`src/rtl/xgs_axis_frame_gen.sv`:
```
// rtl/xgs_axis_frame_gen.sv - AXI4-Stream video frame source with SOF/EOF/SOL/EOL sideband
// Emits YSIZE lines of XSIZE beats per start pulse with a payload the scoreboard can predict.
module xgs_axis_frame_gen #(
  parameter int DATA_WIDTH  = 64,
  parameter int XSIZE_WIDTH = 12,
  parameter int YSIZE_WIDTH = 12,
  parameter int GAP_WIDTH   = 8
) (
  input  logic                   sclk,
  input  logic                   srst,
  input  logic                   start,
  input  logic [XSIZE_WIDTH-1:0] x_size,
  input  logic [YSIZE_WIDTH-1:0] y_size,
  input  logic [GAP_WIDTH-1:0]   line_gap,
  input  logic [1:0]             pattern_sel,
  input  logic [7:0]             seed,
  output logic                   busy,
  output logic                   frame_done,
  output logic [15:0]            frame_id,
  output logic                   m_axis_tvalid,
  input  logic                   m_axis_tready,
  output logic [DATA_WIDTH-1:0]  m_axis_tdata,
  output logic [3:0]             m_axis_tuser,
  output logic                   m_axis_tlast
);

  localparam int NB = DATA_WIDTH / 8;
  localparam logic [7:0] NB8 = 8'(NB);

  typedef enum logic [1:0] {IDLE, LINE, GAP, DONE} state_t;

  state_t                 state, state_nx;
  logic [XSIZE_WIDTH-1:0] x_cnt, x_nx, x_last, x_last_in, x_last_sel;
  logic [YSIZE_WIDTH-1:0] y_cnt, y_nx, y_last, y_last_in, y_last_sel;
  logic [GAP_WIDTH-1:0]   gap_cnt, gap_cnt_nx, gap_len;
  logic [1:0]             pat, pat_sel;
  logic [7:0]             seed_r, seed_sel;
  logic                   fire, load, drop;
  logic                   sof, eof, sol, eol;

  function automatic logic [DATA_WIDTH-1:0] beat_data(
    input logic [1:0]             p,
    input logic [7:0]             s,
    input logic [7:0]             fid,
    input logic [XSIZE_WIDTH-1:0] x,
    input logic [YSIZE_WIDTH-1:0] y
  );
    logic [DATA_WIDTH-1:0] d;
    logic [7:0]            base;
    logic [7:0]            b;
    logic [2:0]            sh;
    d    = '0;
    base = s + 8'(y) + 8'(x) * NB8;
    sh   = 3'(x) + 3'(y);
    for (int k = 0; k < NB; k++) begin
      case (p)
        2'd0:    b = base + 8'(k);
        2'd1:    b = s;
        2'd2:    b = 8'd1 << sh;
        default: b = fid ^ s;
      endcase
      d[k*8 +: 8] = b;
    end
    return d;
  endfunction

  // Zero sizes behave as one; store the index of the last beat/line instead of the size.
  assign x_last_in  = (x_size == '0) ? '0 : x_size - 1'b1;
  assign y_last_in  = (y_size == '0) ? '0 : y_size - 1'b1;
  assign x_last_sel = (state == IDLE) ? x_last_in   : x_last;
  assign y_last_sel = (state == IDLE) ? y_last_in   : y_last;
  assign pat_sel    = (state == IDLE) ? pattern_sel : pat;
  assign seed_sel   = (state == IDLE) ? seed        : seed_r;
  assign fire       = m_axis_tvalid & m_axis_tready;

  always_comb begin
    state_nx   = state;
    load       = 1'b0;
    drop       = 1'b0;
    x_nx       = x_cnt;
    y_nx       = y_cnt;
    gap_cnt_nx = gap_cnt;
    case (state)
      IDLE: begin
        if (start) begin
          state_nx = LINE;
          load     = 1'b1;
          x_nx     = '0;
          y_nx     = '0;
        end
      end
      LINE: begin
        if (fire) begin
          if (x_cnt != x_last) begin
            load = 1'b1;
            x_nx = x_cnt + 1'b1;
          end else if (y_cnt == y_last) begin
            state_nx = DONE;
            drop     = 1'b1;
          end else if (gap_len == '0) begin
            load = 1'b1;
            x_nx = '0;
            y_nx = y_cnt + 1'b1;
          end else begin
            state_nx   = GAP;
            drop       = 1'b1;
            gap_cnt_nx = gap_len;
          end
        end
      end
      GAP: begin
        gap_cnt_nx = gap_cnt - 1'b1;
        if (gap_cnt == GAP_WIDTH'(1)) begin
          state_nx = LINE;
          load     = 1'b1;
          x_nx     = '0;
          y_nx     = y_cnt + 1'b1;
        end
      end
      DONE:    state_nx = IDLE;
      default: state_nx = IDLE;
    endcase
  end

  assign sol = (x_nx == '0);
  assign sof = sol && (y_nx == '0);
  assign eol = (x_nx == x_last_sel);
  assign eof = eol && (y_nx == y_last_sel);

  always_ff @(posedge sclk) begin
    if (srst) begin
      state         <= IDLE;
      x_cnt         <= '0;
      y_cnt         <= '0;
      x_last        <= '0;
      y_last        <= '0;
      gap_cnt       <= '0;
      gap_len       <= '0;
      pat           <= '0;
      seed_r        <= '0;
      busy          <= 1'b0;
      frame_done    <= 1'b0;
      frame_id      <= '0;
      m_axis_tvalid <= 1'b0;
      m_axis_tdata  <= '0;
      m_axis_tuser  <= '0;
      m_axis_tlast  <= 1'b0;
    end else begin
      state   <= state_nx;
      x_cnt   <= x_nx;
      y_cnt   <= y_nx;
      gap_cnt <= gap_cnt_nx;
      if (state == IDLE && start) begin
        x_last  <= x_last_in;
        y_last  <= y_last_in;
        gap_len <= line_gap;
        pat     <= pattern_sel;
        seed_r  <= seed;
      end
      // The next beat is loaded on the same edge that retires the current one.
      if (load) begin
        m_axis_tvalid <= 1'b1;
        m_axis_tdata  <= beat_data(pat_sel, seed_sel, frame_id[7:0], x_nx, y_nx);
        m_axis_tuser  <= {eol, sol, eof, sof};
        m_axis_tlast  <= eol;
      end else if (drop) begin
        m_axis_tvalid <= 1'b0;
        m_axis_tdata  <= '0;
        m_axis_tuser  <= '0;
        m_axis_tlast  <= 1'b0;
      end
      busy       <= (state_nx != IDLE);
      frame_done <= (state_nx == DONE);
      if (state == LINE && state_nx == DONE) frame_id <= frame_id + 1'b1;
    end
  end

endmodule

```
`config.mk`:
```
export PLATFORM = asap7
export DESIGN_NAME = xgs_axis_frame_gen
export DESIGN_NICKNAME = d
export VERILOG_FILES = /design/src/rtl/xgs_axis_frame_gen.sv
export SDC_FILE = /design/constraint.sdc
export NUM_CORES = 1
export LEC_CHECK = 0
export BUFFER_PORTS_ARGS = -buffer_cell BUFx2_ASAP7_75t_R
export CAP_MARGIN = 20
export CORE_MARGIN = 0.75
export CORE_UTILIZATION = 65
export CORNER = BC
export DETAILED_ROUTE_END_ITERATION = 10
export PLACE_DENSITY = 0.88
export SYNTH_ARGS = -nofsm -noshare
export SYNTH_HDL_FRONTEND = slang
export SYNTH_SLANG_ARGS = --single-unit
```
`constraint.sdc`:
```
# times in ps, capacitances in fF
create_clock -name sclk -period 924 [get_ports sclk]
set_input_delay 0 -clock sclk [delete_from_list [all_inputs] [get_ports sclk]]
set_output_delay 0 -clock sclk [all_outputs]
set_load 0.5 [all_outputs]
```
`asap7_excerpts/config.mk`:
```
# From asap7/config.mk (excerpt)
# The design's config.mk overrides what is set with ?=.
export DONT_USE_CELLS          = *x1p*_ASAP7* *xp*_ASAP7*
export DONT_USE_CELLS          += SDF* ICG*
export PLACE_DENSITY ?= 0.60
export MIN_ROUTING_LAYER       ?= M2
export MIN_CLK_ROUTING_LAYER   ?= M4
export MAX_ROUTING_LAYER       ?= M7
```
`asap7_excerpts/tech.lef`:
```
# From asap7/lef/asap7_tech_1x_201209.lef (excerpt)
LAYER M1
  TYPE ROUTING ;
  DIRECTION VERTICAL ;
  PITCH 0.036 ;
  WIDTH 0.018 ;
END M1
LAYER M2
  TYPE ROUTING ;
  DIRECTION HORIZONTAL ;
  WIDTH 0.018 ;
  PITCH 0.045 0.036 ;
END M2
LAYER M3
  TYPE ROUTING ;
  DIRECTION VERTICAL ;
  PITCH 0.036 ;
  WIDTH 0.018 ;
END M3
LAYER M4
  TYPE ROUTING ;
  DIRECTION HORIZONTAL ;
  PITCH 0.048 ;
  WIDTH 0.024 ;
END M4
LAYER M5
  TYPE ROUTING ;
  DIRECTION VERTICAL ;
  PITCH 0.048 ;
  WIDTH 0.024 ;
END M5
LAYER M6
  TYPE ROUTING ;
  DIRECTION HORIZONTAL ;
  PITCH 0.064 ;
  WIDTH 0.032 ;
END M6
LAYER M7
  TYPE ROUTING ;
  DIRECTION VERTICAL ;
  PITCH 0.064 ;
  WIDTH 0.032 ;
  TYPE ROUTING ;
  DIRECTION VERTICAL ;
END M7
# From asap7/lef/asap7sc7p5t_28_R_1x_220121a.lef (excerpt)
SITE asap7sc7p5t
  CLASS CORE ;
  SIZE 0.054 BY 0.270 ;
END asap7sc7p5t
```
`asap7_excerpts/setRC.tcl`:
```
# From asap7/setRC.tcl (excerpt)
# kohm/um and fF/um, for estimates until the routed wires are extracted.
set_layer_rc -layer M2 -resistance 4.62311E-02 -capacitance 1.84542E-01
set_layer_rc -layer M3 -resistance 3.63251E-02 -capacitance 1.53955E-01
set_layer_rc -layer M4 -resistance 2.03083E-02 -capacitance 1.89434E-01
set_layer_rc -layer M5 -resistance 1.93005E-02 -capacitance 1.71593E-01
set_layer_rc -layer M6 -resistance 1.18619E-02 -capacitance 1.76146E-01
set_layer_rc -layer M7 -resistance 1.25311E-02 -capacitance 1.47030E-01
set_wire_rc -signal -resistance 3.23151E-02 -capacitance 1.73323E-01
set_wire_rc -clock -resistance 5.13971E-02 -capacitance 1.44549E-01
```
`asap7_excerpts/cells.lib`:
```
/* Excerpt of the cell library that the flow read, with its values unchanged. Cells: for some kinds
   of gate, the type with the most total area after synthesis of the first run. Some cells of the
   worst setup path after layout of the first run are included. Delay tables are given for some arcs
   of that path, cut to the rows and columns near its slews and loads. Where several tables fit an
   arc's edges, the slowest sets its delay; tables that set no delay on this path are left out.
   Units and nominal conditions, the same in each file, are given once. Everything else is left out.
   */
/* asap7/lib/NLDM/asap7sc7p5t_AO_RVT_FF_nldm_211120.lib.gz */
library (asap7sc7p5t_AO_RVT_FF_nldm_211120) {
  delay_model : table_lookup;
  capacitive_load_unit (1,ff);
  leakage_power_unit : "1pW";
  time_unit : "1ps";
  voltage_unit : "1V";
  nom_temperature : 0;
  nom_voltage : 0.77;
  operating_conditions (PVT_0P77V_0C) {
    process : 1;
    temperature : 0;
    voltage : 0.77;
  }
  lu_table_template (delay_template_7x7_x1) {
    variable_1 : input_net_transition;
    variable_2 : total_output_net_capacitance;
  }
  cell (AOI21x1_ASAP7_75t_R) {
    area : 0.11664;
    pin (Y) {
      direction : output;
      function : "(!A1 * !B) + (!A2 * !B)";
      timing () {
        related_pin : "B";
        timing_sense : negative_unate;
        timing_type : combinational;
        when : "(A1 * !A2)";
        cell_fall (delay_template_7x7_x1) {
          index_1 ("20, 40");
          index_2 ("0.36, 0.72, 1.44");
          values ( \
            "6.92996, 8.177, 10.2935", \
            "8.7669, 10.3678, 13.1575" \
          );
        }
      }
    }
    pin (A1) {
      direction : input;
      capacitance : 1.23979;
      rise_capacitance : 1.22328;
      fall_capacitance : 1.23979;
    }
    pin (A2) {
      direction : input;
      capacitance : 1.08977;
      rise_capacitance : 1.08884;
      fall_capacitance : 1.08977;
    }
    pin (B) {
      direction : input;
      capacitance : 1.24162;
      rise_capacitance : 1.24162;
      fall_capacitance : 1.23913;
    }
  }
}
/* asap7/lib/NLDM/asap7sc7p5t_OA_RVT_FF_nldm_211120.lib.gz */
library (asap7sc7p5t_OA_RVT_FF_nldm_211120) {
  lu_table_template (delay_template_7x7_x1) {
    variable_1 : input_net_transition;
    variable_2 : total_output_net_capacitance;
  }
  cell (OA21x2_ASAP7_75t_R) {
    area : 0.10206;
    pin (Y) {
      direction : output;
      function : "(A1 * B) + (A2 * B)";
      timing () {
        related_pin : "B";
        timing_sense : positive_unate;
        timing_type : combinational;
        when : "(A1 * A2)";
        cell_fall (delay_template_7x7_x1) {
          index_1 ("5, 10");
          index_2 ("1.44, 2.88, 5.76");
          values ( \
            "12.4677, 14.5516, 18.2006", \
            "14.1352, 16.1933, 19.8461" \
          );
        }
      }
    }
    pin (A1) {
      direction : input;
      capacitance : 0.618357;
      rise_capacitance : 0.61012;
      fall_capacitance : 0.618357;
    }
    pin (A2) {
      direction : input;
      capacitance : 0.64849;
      rise_capacitance : 0.64849;
      fall_capacitance : 0.648421;
    }
    pin (B) {
      direction : input;
      capacitance : 0.636321;
      rise_capacitance : 0.636321;
      fall_capacitance : 0.629252;
    }
  }
}
/* asap7/lib/NLDM/asap7sc7p5t_SIMPLE_RVT_FF_nldm_211120.lib.gz */
library (asap7sc7p5t_SIMPLE_RVT_FF_nldm_250407) {
  lu_table_template (delay_template_7x7) {
    variable_1 : input_net_transition;
    variable_2 : total_output_net_capacitance;
  }
  cell (AND2x2_ASAP7_75t_R) {
    area : 0.08748;
    pin (Y) {
      direction : output;
      function : "(A * B)";
      timing () {
        related_pin : "B";
        timing_sense : positive_unate;
        timing_type : combinational;
        cell_fall (delay_template_7x7) {
          index_1 ("20, 40, 80, 160");
          index_2 ("2.88, 5.76, 11.52, 23.04, 46.08");
          values ( \
            "20.9977, 24.8384, 31.8057, 45.2973, 72.1149", \
            "25.9486, 29.8863, 36.932, 50.426, 77.243", \
            "32.9329, 37.0757, 44.2087, 57.7727, 84.57", \
            "43.0062, 47.404, 54.7516, 68.3536, 95.1079" \
          );
        }
      }
    }
    pin (A) {
      direction : input;
      capacitance : 0.565527;
      rise_capacitance : 0.565527;
      fall_capacitance : 0.554236;
    }
    pin (B) {
      direction : input;
      capacitance : 0.577011;
      rise_capacitance : 0.576139;
      fall_capacitance : 0.577011;
    }
  }
  cell (NAND2x1_ASAP7_75t_R) {
    area : 0.08748;
    cell_leakage_power : 73.0228;
    leakage_power () {
      value : 73.0228;
    }
    pin (Y) {
      direction : output;
      function : "(!A) + (!B)";
      timing () {
        related_pin : "A";
        timing_sense : negative_unate;
        timing_type : combinational;
        cell_rise (delay_template_7x7) {
          index_1 ("80, 160, 320");
          index_2 ("2.88, 5.76");
          values ( \
            "33.6571, 44.9163", \
            "46.4897, 61.2265", \
            "65.6682, 85.2453" \
          );
        }
      }
    }
    pin (A) {
      direction : input;
      capacitance : 1.07898;
      rise_capacitance : 1.07898;
      fall_capacitance : 1.04531;
    }
    pin (B) {
      direction : input;
      capacitance : 1.08055;
      rise_capacitance : 1.07894;
      fall_capacitance : 1.08055;
    }
  }
  cell (XNOR2x2_ASAP7_75t_R) {
    area : 0.16038;
    cell_leakage_power : 154.365;
    leakage_power () {
      value : 154.365;
    }
    pin (Y) {
      direction : output;
      function : "(A * B) + (!A * !B)";
    }
    pin (A) {
      direction : input;
      capacitance : 1.08224;
      rise_capacitance : 1.07583;
      fall_capacitance : 1.08224;
    }
    pin (B) {
      direction : input;
      capacitance : 1.01434;
      rise_capacitance : 1.01434;
      fall_capacitance : 0.918217;
    }
  }
}
/* asap7/lib/NLDM/asap7sc7p5t_SEQ_RVT_FF_nldm_220123.lib */
library (asap7sc7p5t_SEQ_RVT_FF_nldm_220123) {
  cell (DFFHQNx1_ASAP7_75t_R) {
    area : 0.2916;
    leakage_power () {
      value : 150.698;
    }
    pin (QN) {
      direction : output;
      function : "IQN";
    }
    pin (CLK) {
      direction : input;
      capacitance : 0.52201;
      rise_capacitance : 0.517449;
      fall_capacitance : 0.52201;
    }
    pin (D) {
      direction : input;
      capacitance : 0.62135;
      rise_capacitance : 0.62135;
      fall_capacitance : 0.619256;
    }
    ff (IQN,IQNN) {
      clocked_on : "CLK";
      next_state : "!D";
    }
  }
}
```
Word level (Yosys, flattened, before mapping)
Cells that the tools add are included.

Equality and inequality tests: 15. Add/subtract/negate cells: 16. Muxes and demuxes: 59. Reduce and logical (&&, ||, !) cells: 15. Shifts and indexed selects: 1. Bitwise operators: 2.

Operator list (number): 2-to-1 mux 12 bit (16); case mux 8 bit (3 select lines) (8); 2-to-1 mux 64 bit (2); case mux 12 bit (3 select lines) (2); logical NOT 12 bit (4); 2-to-1 mux 8 bit (5); equality test 12 bit (3); adder 8 x 3 -> 8 bit (second input constant) (4); adder 12 x 1 -> 12 bit (second input constant) (2); subtractor 12 x 1 -> 12 bit (second input constant) (2); adder 16 x 1 -> 16 bit (second input constant) (1); adder 8 x 2 -> 8 bit (second input constant) (2); adder 8 bit (2); case mux 8 bit (2 select lines) (1); 2-to-1 mux 1 bit (14); 2-to-1 mux 2 bit (7); != test 12 bit (1); adder 8 x 1 -> 8 bit (second input constant) (1); equality test 2 bit (second input constant) (4); equality test 8 x 1 -> 1 bit (second input constant) (1); logical NOT 8 bit (1); 2-to-1 mux 4 bit (2); != test 2 bit (second input constant) (4); case mux 2 bit (4 select lines) (1); 11 further kinds (18).

Word-level logic and storage cells: 124. Bits of input ports: 46. Register bits: 164. Output and inout bits: 88.

Depth between registers and ports, before layout
Gate-level depths: netlist of the first run.

Depth after elaboration: 11. Depth in mapped cells: 24. Mapped depth without buffers: 19.

Least setup slack after synthesis of the first run
No wires, ideal clock.

Kind: register to register. Start: reg x_cnt[4]. End: reg m_axis_tdata[62]. Stages on the path, launching flop included: 23. Period minus slack after synthesis: 539.9 ps. Arrival: 526.7 ps. Library setup time: 13.2 ps. Path buffers: 4. Slack: 384.1 ps. Required time: 910.8 ps. Path through: DFFHQNx1 > XNOR2x2 > AND4x1 > AND3x1 > BUFx4f > AO32x1 > BUFx6f > OAI21x1 > OA21x2 > BUFx6f > XNOR2x2 > AND3x1 > FAx1 > INVx1 > FAx1 > FAx1 > BUFx2 > AND2x2 > NAND2x1 > AO21x1 > XNOR2x2 > OA211x2 > AOI211x1.

Longest elaborated chain between the ends: 9. Elaborated cells between the ends (all ways): 21. Those cells by class: 4 x add/sub; 1 x eq/ne; 1 x shift; 14 x mux; 1 x reduce/logical.

Ends and longest elaborated chain: start: declaration (line 33) `logic [XSIZE_WIDTH-1:0] x_cnt, x_nx, x_last, x_last_in, x_last_sel;`; start signal: assignment (line 150) `x_cnt <= x_nx;`; != test 12 bit * (line 94) `if (x_cnt != x_last) begin`; 2-to-1 mux 12 bit (line 94); 2-to-1 mux 12 bit (line 93) `if (fire) begin`; case mux 12 bit (3 select lines) (line 83) `case (state)`; adder 8 bit (2 in series) (line 53) `base = s + 8'(y) + 8'(x) * NB8;`; adder 8 x 3 -> 8 bit (line 57) `2'd0: b = base + 8'(k);`; case mux 8 bit (3 select lines) (line 56) `case (p)`; 2-to-1 mux 64 bit (line 161) `if (load) begin`; end signal: assignment (line 163) `m_axis_tdata <= beat_data(pat_sel, seed_sel, frame_id[7:0], x_nx, y_nx);`; end: declaration (line 22) `output logic [DATA_WIDTH-1:0] m_axis_tdata,`.

Every way passes the cells marked *; elsewhere a longest branch is shown, timed or not. A chain may end at the register's enable or synchronous reset.

Worst setup path after layout of the first run
Start: reg state[0]. End: reg m_axis_tdata[31].

Longest elaborated chain between the ends: 7. Elaborated cells between the ends (all ways): 21. Those cells by class: 4 x add/sub; 4 x eq/ne; 1 x shift; 8 x mux; 1 x bitwise; 3 x reduce/logical.

Ends and longest elaborated chain: start: declaration (line 32) `state_t state, state_nx;`; start signal: assignment (line 149) `state <= state_nx;`; equality test 2 bit (tied with other cells) (line 83); case mux 12 bit (3 select lines) or 2-to-1 mux 8 bit (tied branches) (line 83, 73); adder 8 bit (2 in series) (line 53); adder 8 x 2 -> 8 bit (line 57); case mux 8 bit (3 select lines) (line 56); 2-to-1 mux 64 bit (line 161).

Several ways; a longest one is shown, not always the timed one.

Use of the excerpt's cells after synthesis of the first run
Instances and area: DFFHQNx1 (number 153, area of all instances 44.615 um2); XNOR2x2 (number 73, area of all instances 11.708 um2); NAND2x1 (number 120, area of all instances 10.498 um2); OA21x2 (number 66, area of all instances 6.736 um2); AND2x2 (number 66, area of all instances 5.774 um2); AOI21x1 (number 29, area of all instances 3.383 um2); types not in the excerpt (46) (number 885, area of all instances 87.174 um2); total (number 1392, area of all instances 169.886 um2).

Slew, load and delay along the final worst setup path of the first run
Loads are pin plus wire capacitance. Wire resistance can move a delay away from a plain table lookup.

Kind: register to register. Launch clock arrival: 63.5 ps.

Arcs: DFFHQNx1 (timing arc CLK->QN, transitions rise->rise, wire delay to the input 0.0 ps, slew at the input 12.9 ps, output load 13.21 fF, arc delay 73.6 ps, arrival at the output 137.0 ps); INVx1 (timing arc A->Y, transitions rise->fall, wire delay to the input 1.7 ps, slew at the input 87.6 ps, output load 10.71 fF, arc delay 51.6 ps, arrival at the output 190.3 ps); AND2x2 (timing arc B->Y, transitions fall->fall, wire delay to the input 0.2 ps, slew at the input 73.8 ps, output load 6.09 fF, arc delay 36.2 ps, arrival at the output 226.6 ps); AND2x2 (timing arc B->Y, transitions fall->fall, wire delay to the input 0.6 ps, slew at the input 20.9 ps, output load 21.69 fF, arc delay 37.3 ps, arrival at the output 264.5 ps); AO32x1 (timing arc A2->Y, transitions fall->fall, wire delay to the input 2.1 ps, slew at the input 65.5 ps, output load 12.58 fF, arc delay 60.6 ps, arrival at the output 327.2 ps); OAI21x1 (timing arc B->Y, transitions fall->rise, wire delay to the input 2.3 ps, slew at the input 70.6 ps, output load 0.91 fF, arc delay 13.2 ps, arrival at the output 342.7 ps); OA21x2 (timing arc B->Y, transitions rise->rise, wire delay to the input 0.1 ps, slew at the input 18.2 ps, output load 13.06 fF, arc delay 34.0 ps, arrival at the output 376.7 ps); XNOR2x2 (timing arc A->Y, transitions rise->fall, wire delay to the input 2.1 ps, slew at the input 46.9 ps, output load 4.44 fF, arc delay 36.9 ps, arrival at the output 415.7 ps); AND3x1 (timing arc A->Y, transitions fall->fall, wire delay to the input 0.2 ps, slew at the input 17.3 ps, output load 1.72 fF, arc delay 16.2 ps, arrival at the output 432.1 ps); FAx1 (timing arc CI->CON, transitions fall->rise, wire delay to the input 0.2 ps, slew at the input 11.4 ps, output load 2.05 fF, arc delay 22.4 ps, arrival at the output 454.7 ps); INVx1 (timing arc A->Y, transitions rise->fall, wire delay to the input 0.1 ps, slew at the input 39.2 ps, output load 1.70 fF, arc delay 13.9 ps, arrival at the output 468.6 ps); FAx1 (timing arc CI->CON, transitions fall->rise, wire delay to the input 0.1 ps, slew at the input 17.6 ps, output load 3.04 fF, arc delay 29.6 ps, arrival at the output 498.3 ps); FAx1 (timing arc CI->SN, transitions rise->fall, wire delay to the input 0.1 ps, slew at the input 49.8 ps, output load 11.22 fF, arc delay 166.6 ps, arrival at the output 665.1 ps); NAND2x1 (timing arc A->Y, transitions fall->rise, wire delay to the input 1.3 ps, slew at the input 221.2 ps, output load 4.51 fF, arc delay 63.0 ps, arrival at the output 729.4 ps); NOR2x1 (timing arc B->Y, transitions rise->fall, wire delay to the input 0.5 ps, slew at the input 72.8 ps, output load 5.94 fF, arc delay 35.9 ps, arrival at the output 765.8 ps); NAND2x1 (timing arc B->Y, transitions fall->rise, wire delay to the input 0.5 ps, slew at the input 45.8 ps, output load 3.73 fF, arc delay 26.6 ps, arrival at the output 792.9 ps); AOI21x1 (timing arc B->Y, transitions rise->fall, wire delay to the input 0.4 ps, slew at the input 33.9 ps, output load 0.85 fF, arc delay 10.1 ps, arrival at the output 803.5 ps); OR4x1 (timing arc C->Y, transitions fall->fall, wire delay to the input 0.1 ps, slew at the input 16.3 ps, output load 0.69 fF, arc delay 26.9 ps, arrival at the output 830.4 ps); OA21x2 (timing arc B->Y, transitions fall->fall, wire delay to the input 0.1 ps, slew at the input 9.8 ps, output load 1.34 fF, arc delay 13.9 ps, arrival at the output 844.3 ps); AOI21x1 (timing arc A1->Y, transitions fall->rise, wire delay to the input 0.1 ps, slew at the input 8.3 ps, output load 0.74 fF, arc delay 7.8 ps, arrival at the output 852.2 ps).

Arrival: 852.2 ps. Required time: 973.9 ps. Slack: 121.7 ps.

==> results of run 1 <==
## placed cells by master (no fill, tap or decap), types with 21 or more instances in the layout
cell type / netlist / layout
OA211x2: 63 / 63
AO21x1: 90 / 90
AND2x2: 66 / 66
XOR2x2: 35 / 35
BUFx2: 79 / 298
OR2x2: 26 / 26
INVx1: 129 / 128
NOR2x1: 82 / 82
DFFHQNx1: 153 / 153
OAI21x1: 49 / 49
AO32x1: 21 / 21
AND3x1: 47 / 47
OR3x1: 68 / 68
OR4x1: 29 / 29
NAND2x1: 120 / 118
OA21x2: 66 / 66
AOI21x1: 29 / 29
XNOR2x2: 73 / 73
## synthesized netlist by cell type (7+ instances only)
cell type	instances
AOI21x1	29
NAND2x1	120
AND3x1	47
AO221x1	8
AND4x1	18
OR3x1	68
FAx1	8
AOI22x1	8
OR2x2	26
DFFHQNx1	153
BUFx6f	7
OR4x1	29
XOR2x2	35
BUFx3	8
NOR2x1	82
AND2x2	66
OR5x1	13
AOI211x1	15
XNOR2x2	73
AO21x1	90
OAI21x1	49
AO32x1	21
OA211x2	63
OA21x2	66
INVx1	129
BUFx2	79
## worst paths after layout
kind / end / slack, ps / cells past startpoint
worst min-delay path: y_last[3] / 2 / 6
worst max register to register: m_axis_tdata[31] / 122 / 19
worst max-delay path: m_axis_tdata[31] / 122 / 19
worst min register to register: m_axis_tdata[50] / 35 / 1
## sequential cells by signal, summed over array words and instances, names as in the netlist
signal         flops
gap_len            8
y_last            12
frame_done         1
y_cnt             12
pat                2
m_axis_tuser       4
state              2
m_axis_tvalid      1
x_last            12
m_axis_tdata      54
busy               1
x_cnt             12
gap_cnt            8
seed_r             8
frame_id          16
## report_power, final
part	internal, mW	switching [mW]
clock	0.157	0.119
combinational	0.136	0.133
sequential	0.276	0.0147
## critical path, delay by kind of cell (launching register included)
kind,cells,cell delay (ps)
buffers and inverters,2,65
and+or+nand+nor,7,242
DFF,1,74
AOI/OAI and AO/OA,6,139
xor gates and xnor gates,1,37
adders and majority gates,3,219
## layer usage
metal,track usage [%],up-vias,part of all wire (%)
M7,0,-,0
M6,0,0,0.22
M5,4.91,8,4.6
M4,3.45,199,12
M3,35.9,1271,52
M2,33.7,7502,30
M1,-,5236,-
## logic make-up after synthesis
family                   after synthesis  synth area share, %
AO/OA/AOI/OAI                        387                 26.5
flip-flops                           153                 26.3
adder cells (fa/ha/maj)               12                 1.27
AND/OR/NAND/NOR                      498                 27.1
buffers and inverters                229                 8.14
XOR/XNOR                             113                 10.7
## layout make-up
class / count / share of cell area, %
sequential: 153 / 23.0
tap: 118 / 1.77
clock inverter: 10 / 0.998
multi-input combinational: 1010 / 57.4
timing repair buffer: 303 / 11.4
clock buffer: 22 / 2.48
inverter: 129 / 2.91
==> run metrics, run 1 <==
LEAKAGE 128 nW; pwr dens 4300 mW/mm²; GRT Util Overall 16.1%; area of the core 257 µm²; Initial Util between 60% and 70%; Critical Path Sink Type flip-flop; # fillers 1202; M2 WL between 1000 and 1500 µm; first-pass GRT wire length 6400 µm; post-synthesis async set-or-reset flop share 0%; syn nets 1446; Routed Antenna Nets 0; DRT Pass-1 Iters 4; Crit Path Max Fanout 24; Post-Layout Inst Area about 190 µm²; cell area after placement 175 µm²; fin crit period 802 ps; slew at the pin closest to its max-slew limit 302 ps; routed vias 14200; Num CTS Buffers 17; Port Buf Inserts 133; Synth area leaders DFFHQNx1 26%, XNOR2x2 6.9%, NAND2x1 6.2%, AO21x1 4.6%, OA211x2 4.3%; WL per Instance 2.39 µm; Slowest-stage cell, CP FAx1; HPWL after detailed placement 2840 µm; post-layout util 75.5%; Congestion Overflow GR 0; Final Skew 5.55 ps; Crit Reg-Reg Startpoint state[0]; DRC 0; CTS sink count 153; Final Instance Count excl. Fillers approximately 1700; # IOs 134; Worst VDD drop approximately 2.6 mV; post-synth cell types between 50 and 60; max incr delay on CP ~170 ps; PnR worst setup slack 122 ps; Slew HR 5.70%; Clock Pin Slew Worst Setup and Hold Paths around 13 ps; Root Buffer BUFx4; Syn Area/Cell 0.122 µm²; Hold WS between 2 and 2.5 ps; FMAX 1250 MHz; Synth Warn # 1; RSZ-0062 raised after global routing no; Setup TNS Final 0 ps; Max Cap Viol 0; Crit. Startpoint state[0]; share of cells above drive strength 1 43.9%; count of final setup violators 0; post-synth top area cell DFFHQNx1; max-slew violations 0; hold path startpoint y_size[3]; post_cts resized 0; largest net degree at the start of global routing 91; flops & latches, synth 153; most used cell, CP FAx1; final hold viol count 0; CTS Buffer Depth 2; CTS Hold Bufs 165; vias per cell approximately 8.1; Worst-Skew Late Latency 66 ps; register area share after synthesis 26.3%; Post-Route WL 4170 µm; ys flop type DFFHQNx1; Post-CTS Setup Repair Bufs 0; startpoint types flip-flop; worst slack, placed approximately 140 ps; WS Path Type flip-flop to flip-flop; Crit path arrival time 852 ps; Die ar. 312 µm²; status finished clean; gpl congestion approximately 0.66; vias in the first global route roughly 13000; CTS tree done; post-route clock period utilization 86.8%; die height 17.7 µm; Die W 17.7 µm; Layout area overhead 14.3%; area share of the largest cell type after synthesis 26.3%; wire length on M4 514 µm; DRT iter0 DRCs 434; Ant. Diodes 0; M3 wire length approximately 2200 µm; Sequential Area 44.6 µm²; overall power 0.836 mW; worst min-delay path class primary input to flip-flop; Critical Path RT slightly below 1000 ps; post-synthesis cell area 170 µm²; Critical Path, Cell by Cell INVx1 > AND2x2 > AND2x2 > AO32x1 > OAI21x1 > OA21x2 > XNOR2x2 > AND3x1 > FAx1 > INVx1 > FAx1 > FAx1 > NAND2x1 > NOR2x1 > NAND2x1 > AOI21x1 > OR4x1 > OA21x2 > AOI21x1; Inst Count DP between 1500 and 2000; nets@finish 1668; Synth Instances 1392; Placement Rows 59; Multi-input gate area 112 µm²; H-tree levels 4
Power figures use the tool's default switching activity.
==> inputs of run 2 (changes only) <==
==> config.mk (replaced) <==
export PLATFORM = asap7
export DESIGN_NAME = xgs_axis_frame_gen
export DESIGN_NICKNAME = d
export VERILOG_FILES = /design/src/rtl/xgs_axis_frame_gen.sv
export SDC_FILE = /design/constraint.sdc
export NUM_CORES = 1
export LEC_CHECK = 0
export CAP_MARGIN = 20
export CELL_PAD_IN_SITES_DETAIL_PLACEMENT = 1
export CELL_PAD_IN_SITES_GLOBAL_PLACEMENT = 2
export CORE_UTILIZATION = 45
export CORNER = BC
export DETAILED_ROUTE_END_ITERATION = 10
export DONT_BUFFER_PORTS = 1
export PLACE_DENSITY_LB_ADDON = 0.1
export SYNTH_ARGS = -nofsm -noshare
export SYNTH_HDL_FRONTEND = slang
export SYNTH_SLANG_ARGS = --single-unit
==> run 2 against run 1 <==
Via count decreased by 6.6%. Wire length increased by 13%. Cell count decreased by 3.9%. Highest routed layer unchanged.
==> run metrics, run 2 (same netlist as run 1, synthesis figures left out) <==
status finished clean (unchanged); Crit path depth 19 (unchanged); Critical Path RT 974 ps (about the same); pwr dens 4370 mW/mm² (was 4300 mW/mm²); Inst Count DP 1438 (was 1548); CTS tree done (unchanged); Hold WS 2.88 ps (was 2.27 ps); Congestion Overflow GR 0 (unchanged); DRC 0 (unchanged); Die ar. 459 µm² (was 312 µm²); Die W 21.4 µm (was 17.7 µm); r2r worst-path depth 19 (unchanged); LEAKAGE 123 nW (was 128 nW); share of cells above drive strength 1 40.5% (was 43.9%); DRT Pass-1 Iters 4 (unchanged); WP buf/inv 2 (unchanged); startpoint types flip-flop (unchanged); die height 21.4 µm (was 17.7 µm); R2R Setup Slk 112 ps (was 122 ps); Post-CTS Setup Repair Bufs 0 (unchanged); post-layout util 50.4% (was 75.5%); Worst VDD drop 1.33 mV (was 2.58 mV); vias per cell 7.91 (was 8.15); Post-Route WL 4720 µm (was 4170 µm); Initial Util 45.7% (was 66.1%); final hold viol count 0 (unchanged); hold depth 6 (unchanged); worst r2r dst m_axis_tdata[31] (unchanged); most common cell after layout, fill and taps aside BUFx2 (unchanged); max-slew violations 0 (unchanged); gpl congestion 0.600 (was 0.661); WL per Instance 2.81 µm (was 2.39 µm); hold path startpoint x_size[6] (was y_size[3]); Setup TNS Final 0 ps (unchanged); Top reg by flops m_axis_tdata (unchanged); Slowest-stage cell, CP FAx1 (unchanged); post-route clock period utilization 87.9% (was 86.8%); Post-Layout Inst Area 187 µm² (was 194 µm²); CP top delay family simple AND/OR/NAND/NOR gates (unchanged); area of the core 372 µm² (was 257 µm²); Regs by FF count m_axis_tdata: 54 flops, frame_id: 16 flops (unchanged); Worst-Skew Late Latency 66 ps (about the same); Num CTS Buffers 17 (unchanged); CTS Buffer Depth 2 (unchanged); Critical Path, Cell by Cell INVx1 > AND2x2 > AND2x2 > AO32x1 > OAI21x1 > OA21x2 > XNOR2x2 > AND3x1 > FAx1 > INVx1 > FAx1 > FAx1 > NAND2x1 > NOR2x1 > NAND2x1 > AOI21x1 > OR4x1 > OA21x2 > AOI21x1 (unchanged); first-pass GRT wire length 7090 µm (was 6400 µm); Crit Path Max Fanout 24 (unchanged); Clock Pin Slew Worst Setup and Hold Paths 13 ps (about the same); Final Skew 5.50 ps (was 5.55 ps); Root Buffer BUFx4 (unchanged); CTS sink count 153 (unchanged); RSZ-0062 raised after global routing no (unchanged); # IOs 134 (unchanged); max FFs per register 54 (unchanged); DRT iter0 DRCs 306 (was 434); hold endpoint x_last[6] (was y_last[3]); Crit path arrival time 862 ps (was 852 ps); Ant. Diodes 0 (unchanged); most used cell, CP FAx1 (unchanged); Slew HR 14.6% (was 5.70%); count of final setup violators 0 (unchanged); WS Path Type flip-flop to flip-flop (unchanged); H-tree levels 4 (unchanged); cell area after placement 166 µm² (was 175 µm²); Routed Antenna Nets 0 (unchanged); Port Buf Inserts 0 (was 133); fin crit period 812 ps (was 802 ps); Layout area overhead 10.3% (was 14.3%); slew at the pin closest to its max-slew limit 273 ps (was 302 ps); Placement Rows 71 (was 59); commonest cells after routing, fill and taps aside 209 x BUFx2, 153 x DFFHQNx1, 128 x INVx1 (was 298 x BUFx2, 153 x DFFHQNx1, 128 x INVx1); GRT Util Overall 12.4% (was 16.1%); largest net degree at the start of global routing 64 (was 91); Crit Reg-Reg Startpoint state[0] (unchanged); vias in the first global route 12500 (was 12700); FMAX 1230 MHz (was 1250 MHz); HPWL after detailed placement 3330 µm (was 2840 µm); nets@finish 1578 (was 1668); Max Cap Viol 0 (unchanged); routed vias 13300 (was 14200); Final Instance Count excl. Fillers 1677 (was 1745); Critical Path Sink Type flip-flop (unchanged); max incr delay on CP 167 ps (about the same); worst min-delay path class primary input to flip-flop (unchanged)
==> run 2: worst max path at each step <==
stage | start | slack, ps | endpoint
after CTS | state[0] | 116 | m_axis_tdata[31]
after floorplan | x_cnt[4] | 384 | m_axis_tdata[62]
after detailed placement | state[0] | 121 | m_axis_tdata[31]
final | state[0] | 112 | m_axis_tdata[31]
after global routing | state[0] | 89 | m_axis_tdata[31]
after global placement | state[0] | 142 | m_axis_tdata[31]
==> run 2: area by class of cell <==
class                           count  area (µm²)
Tap cell                          142        4.14
Timing Repair Buffer              213        15.8
Inverter                          129        5.66
Clock inverter                      3       0.219
Sequential cell                   153        44.6
Fill cell                        2562         184
Multi-Input combinational cell   1010         112
Clock buffer                       27        5.44
==> run 2: repair_timing <==
item / in CTS / in global routing
endpoints found under the setup margin: 0 / 0
hold buffers: 209 / 0
endpoints found under the hold margin: 119 / 0
==> run 2: per-layer routing <==
metal  wire length [µm]  vias to the layer above  track usage (%)
M7                    0                        -                0
M6                    3                        0                0
M5                   87                        2             2.19
M4                  279                      109             2.36
M3                 2540                      586             28.1
M2                 1800                     7520             26.9
M1                    -                     5055                -
==> run 2: power breakdown <==
part | leakage (nW) | internal (mW) | switching (mW)
logic | 92.6 | 0.128 | 0.131
clock network | 5.30 | 0.165 | 0.103
registers | 24.9 | 0.277 | 0.0148
==> run 2: stage by stage <==
step / setup slack [ps] / power (mW)
4_1_cts: 116 / 0.821
6_report: 112 / 0.818
3_5_place_dp: 121 / 0.528
2_1_floorplan: 384 / 0.507
3_3_place_gp: 142 / 0.527
5_1_grt: 89.3 / 0.840
==> run 2: tightest hold or removal path, stage by stage <==
cell	delay, ps
OR4x1	11
BUFx2	13
AOI21x1	8
BUFx2	14
OA211x2	21
BUFx2	13
==> inputs of run 3 (changes only) <==
--- a/config.mk
+++ b/config.mk
@@ -10,6 +10,7 @@
 export CELL_PAD_IN_SITES_GLOBAL_PLACEMENT = 2
 export CORE_UTILIZATION = 45
 export CORNER = BC
+export CTS_BUF_LIST = BUFx4_ASAP7_75t_R BUFx8_ASAP7_75t_R BUFx16f_ASAP7_75t_R
 export DETAILED_ROUTE_END_ITERATION = 10
 export DONT_BUFFER_PORTS = 1
 export PLACE_DENSITY_LB_ADDON = 0.1
==> run 3 against run 2 <==
Utilization increased by 2.0 points. Via count rose by 3.2%. Combinational power rose by 3%. Register-to-register slack worse by 4 ps. Clock skew increased by 1.3 ps. Cell count rose by 4.9%. Clock-buffer cell count down 3. First-iteration DRC count shrank 8.8%. Critical path type unchanged. Largest cell class unchanged.
==> run metrics, run 3 (same netlist as run 1, synthesis figures left out) <==
status finished clean (unchanged); Regs by FF count m_axis_tdata: 54 flops, frame_id: 16 flops (unchanged); Inst Count DP 1438 (unchanged); # fillers 2614 (was 2562); vias per cell 7.79 (was 7.91); DRT Pass-1 Iters 4 (unchanged); Post-CTS Setup Repair Bufs 0 (unchanged); cell area after placement 166 µm² (unchanged); Critical Path RT 990 ps (was 974 ps); # IOs 134 (unchanged); Worst VDD drop 2.00 mV (was 1.33 mV); max incr delay on CP 168 ps (was 167 ps); Top reg by flops m_axis_tdata (unchanged); Port Buf Inserts 0 (unchanged); Post-Layout Inst Area 195 µm² (was 187 µm²); first-pass GRT wire length 7380 µm (was 7090 µm); Critical Path Sink Type flip-flop (unchanged); Placement Rows 71 (unchanged); die height 21.4 µm (unchanged); Ant. Diodes 0 (unchanged); Final Skew 6.80 ps (was 5.50 ps); CP top delay family simple AND/OR/NAND/NOR gates (unchanged); CTS Buffer Depth 2 (unchanged); M2 WL 1860 µm (was 1800 µm); RSZ-0062 raised after global routing no (unchanged); vias in the first global route 12900 (was 12500); Final Instance Count excl. Fillers 1759 (was 1677); Root Buffer BUFx4 (unchanged); CTS tree done (unchanged); H-tree levels 4 (unchanged); share of cells above drive strength 1 43.5% (was 40.5%); slew at the pin closest to its max-slew limit 274 ps (was 273 ps); Routed Antenna Nets 0 (unchanged); fin crit period 816 ps (was 812 ps); final hold viol count 0 (unchanged); LEAKAGE 128 nW (was 123 nW); area of the core 372 µm² (unchanged); worst min-delay path class primary input to flip-flop (unchanged); Hold WS 2.47 ps (was 2.88 ps); Congestion Overflow GR 0 (unchanged); Layout area overhead 14.6% (was 10.3%); commonest cells after routing, fill and taps aside 289 x BUFx2, 153 x DFFHQNx1, 128 x INVx1 (was 209 x BUFx2, 153 x DFFHQNx1, 128 x INVx1); HPWL after detailed placement 3330 µm (unchanged); Worst-Skew Late Latency 82 ps (was 66 ps); GRT Util Overall 12.9% (was 12.4%); Critical Path, Cell by Cell INVx1 > AND2x2 > AND2x2 > AO32x1 > OAI21x1 > OA21x2 > XNOR2x2 > AND3x1 > FAx1 > INVx1 > FAx1 > FAx1 > NAND2x1 > NOR2x1 > NAND2x1 > AOI21x1 > OR4x1 > OA21x2 > AOI21x1 (unchanged); count of final setup violators 0 (unchanged); Setup TNS Final 0 ps (unchanged); DRT iter0 DRCs 279 (was 306); CTS sink count 153 (unchanged); Max Cap Viol 0 (unchanged); WP buf/inv 2 (unchanged); Crit path arrival time 882 ps (was 862 ps); DRC 0 (unchanged); most common cell after layout, fill and taps aside BUFx2 (unchanged); max-slew violations 0 (unchanged); WL per Instance 2.79 µm (was 2.81 µm); Clock Pin Slew Worst Setup and Hold Paths 11 ps (was 13 ps); routed vias 13700 (was 13300); WS Path Type flip-flop to flip-flop (unchanged); nets@finish 1660 (was 1578); Num CTS Buffers 17 (unchanged); Crit Path Max Fanout 24 (unchanged); pwr dens 4560 mW/mm² (was 4370 mW/mm²); CTS Hold Bufs 291 (was 209); post-route clock period utilization 88.3% (was 87.9%); most used cell, CP FAx1 (unchanged); FMAX 1230 MHz (about the same); Slew HR 14.5% (was 14.6%); max FFs per register 54 (unchanged); Slowest-stage cell, CP FAx1 (unchanged); Initial Util 45.7% (unchanged); startpoint types flip-flop (unchanged); Post-Route WL 4910 µm (was 4720 µm); gpl congestion 0.600 (unchanged); Die W 21.4 µm (unchanged); largest net degree at the start of global routing 64 (unchanged); M3 wire length 2650 µm (was 2540 µm); wire length on M4 302 µm (was 279 µm); Die ar. 459 µm² (unchanged)
-- run 3: through the flow --
stage | util [%] | power, mW | worst slack (ps)
CTS | 52.4 | 0.890 | 117
global placement | 44.8 | 0.527 | 142
detailed placement | 44.8 | 0.528 | 121
floorplan | - | 0.507 | 384
global route | 52.4 | 0.911 | 88.6
finish | 52.4 | 0.888 | 108
-- run 3: path summary, 6_finish.rpt --
path / from / to / slack (ps) / cells after the start
setup reg to reg: state[0] / m_axis_tdata[31] / 108 / 19
hold / removal: m_axis_tready / x_cnt[6] / 2 / 6
hold reg to reg: m_axis_tdata[18] / m_axis_tdata[18] / 35 / 1
setup / recovery: state[0] / m_axis_tdata[31] / 108 / 19
-- run 3: layer usage --
metal,up-vias,part of all wire [%],track usage (%)
M1,5218,-,-
M2,7765,38,27.6
M6,0,0.061,0
M3,614,54,29.7
M7,-,0,0
M4,102,6.1,2.62
M5,2,1.9,2.00
-- run 3: worst reg2reg max path, stage delays in order (launching register included) --
cell,delay (ps)
DFFHQNx1,74
INVx1,55
AND2x2,37
AND2x2,42
AO32x1,64
OAI21x1,17
OA21x2,35
XNOR2x2,41
AND3x1,16
FAx1,23
INVx1,14
FAx1,30
FAx1,168
NAND2x1,64
NOR2x1,34
NAND2x1,27
AOI21x1,10
OR4x1,28
OA21x2,14
AOI21x1,8
-- run 3: cell type report --
| type | instances | area, µm² | share of cell area (%) |
|---|---|---|---|
| clock buffers | 24 | 6.60 | 3.39 |
| inverters | 129 | 5.66 | 2.90 |
| clock inverters | 6 | 0.394 | 0.202 |
| repair buffers | 295 | 21.8 | 11.2 |
| flip-flops and latches | 153 | 44.6 | 22.9 |
| well taps | 142 | 4.14 | 2.13 |
| multi-input cells | 1010 | 112 | 57.3 |
-- run 3: power by group --
part           switching [mW]  internal, mW
registers              0.0149         0.277
logic                   0.134         0.134
clock network           0.116         0.212
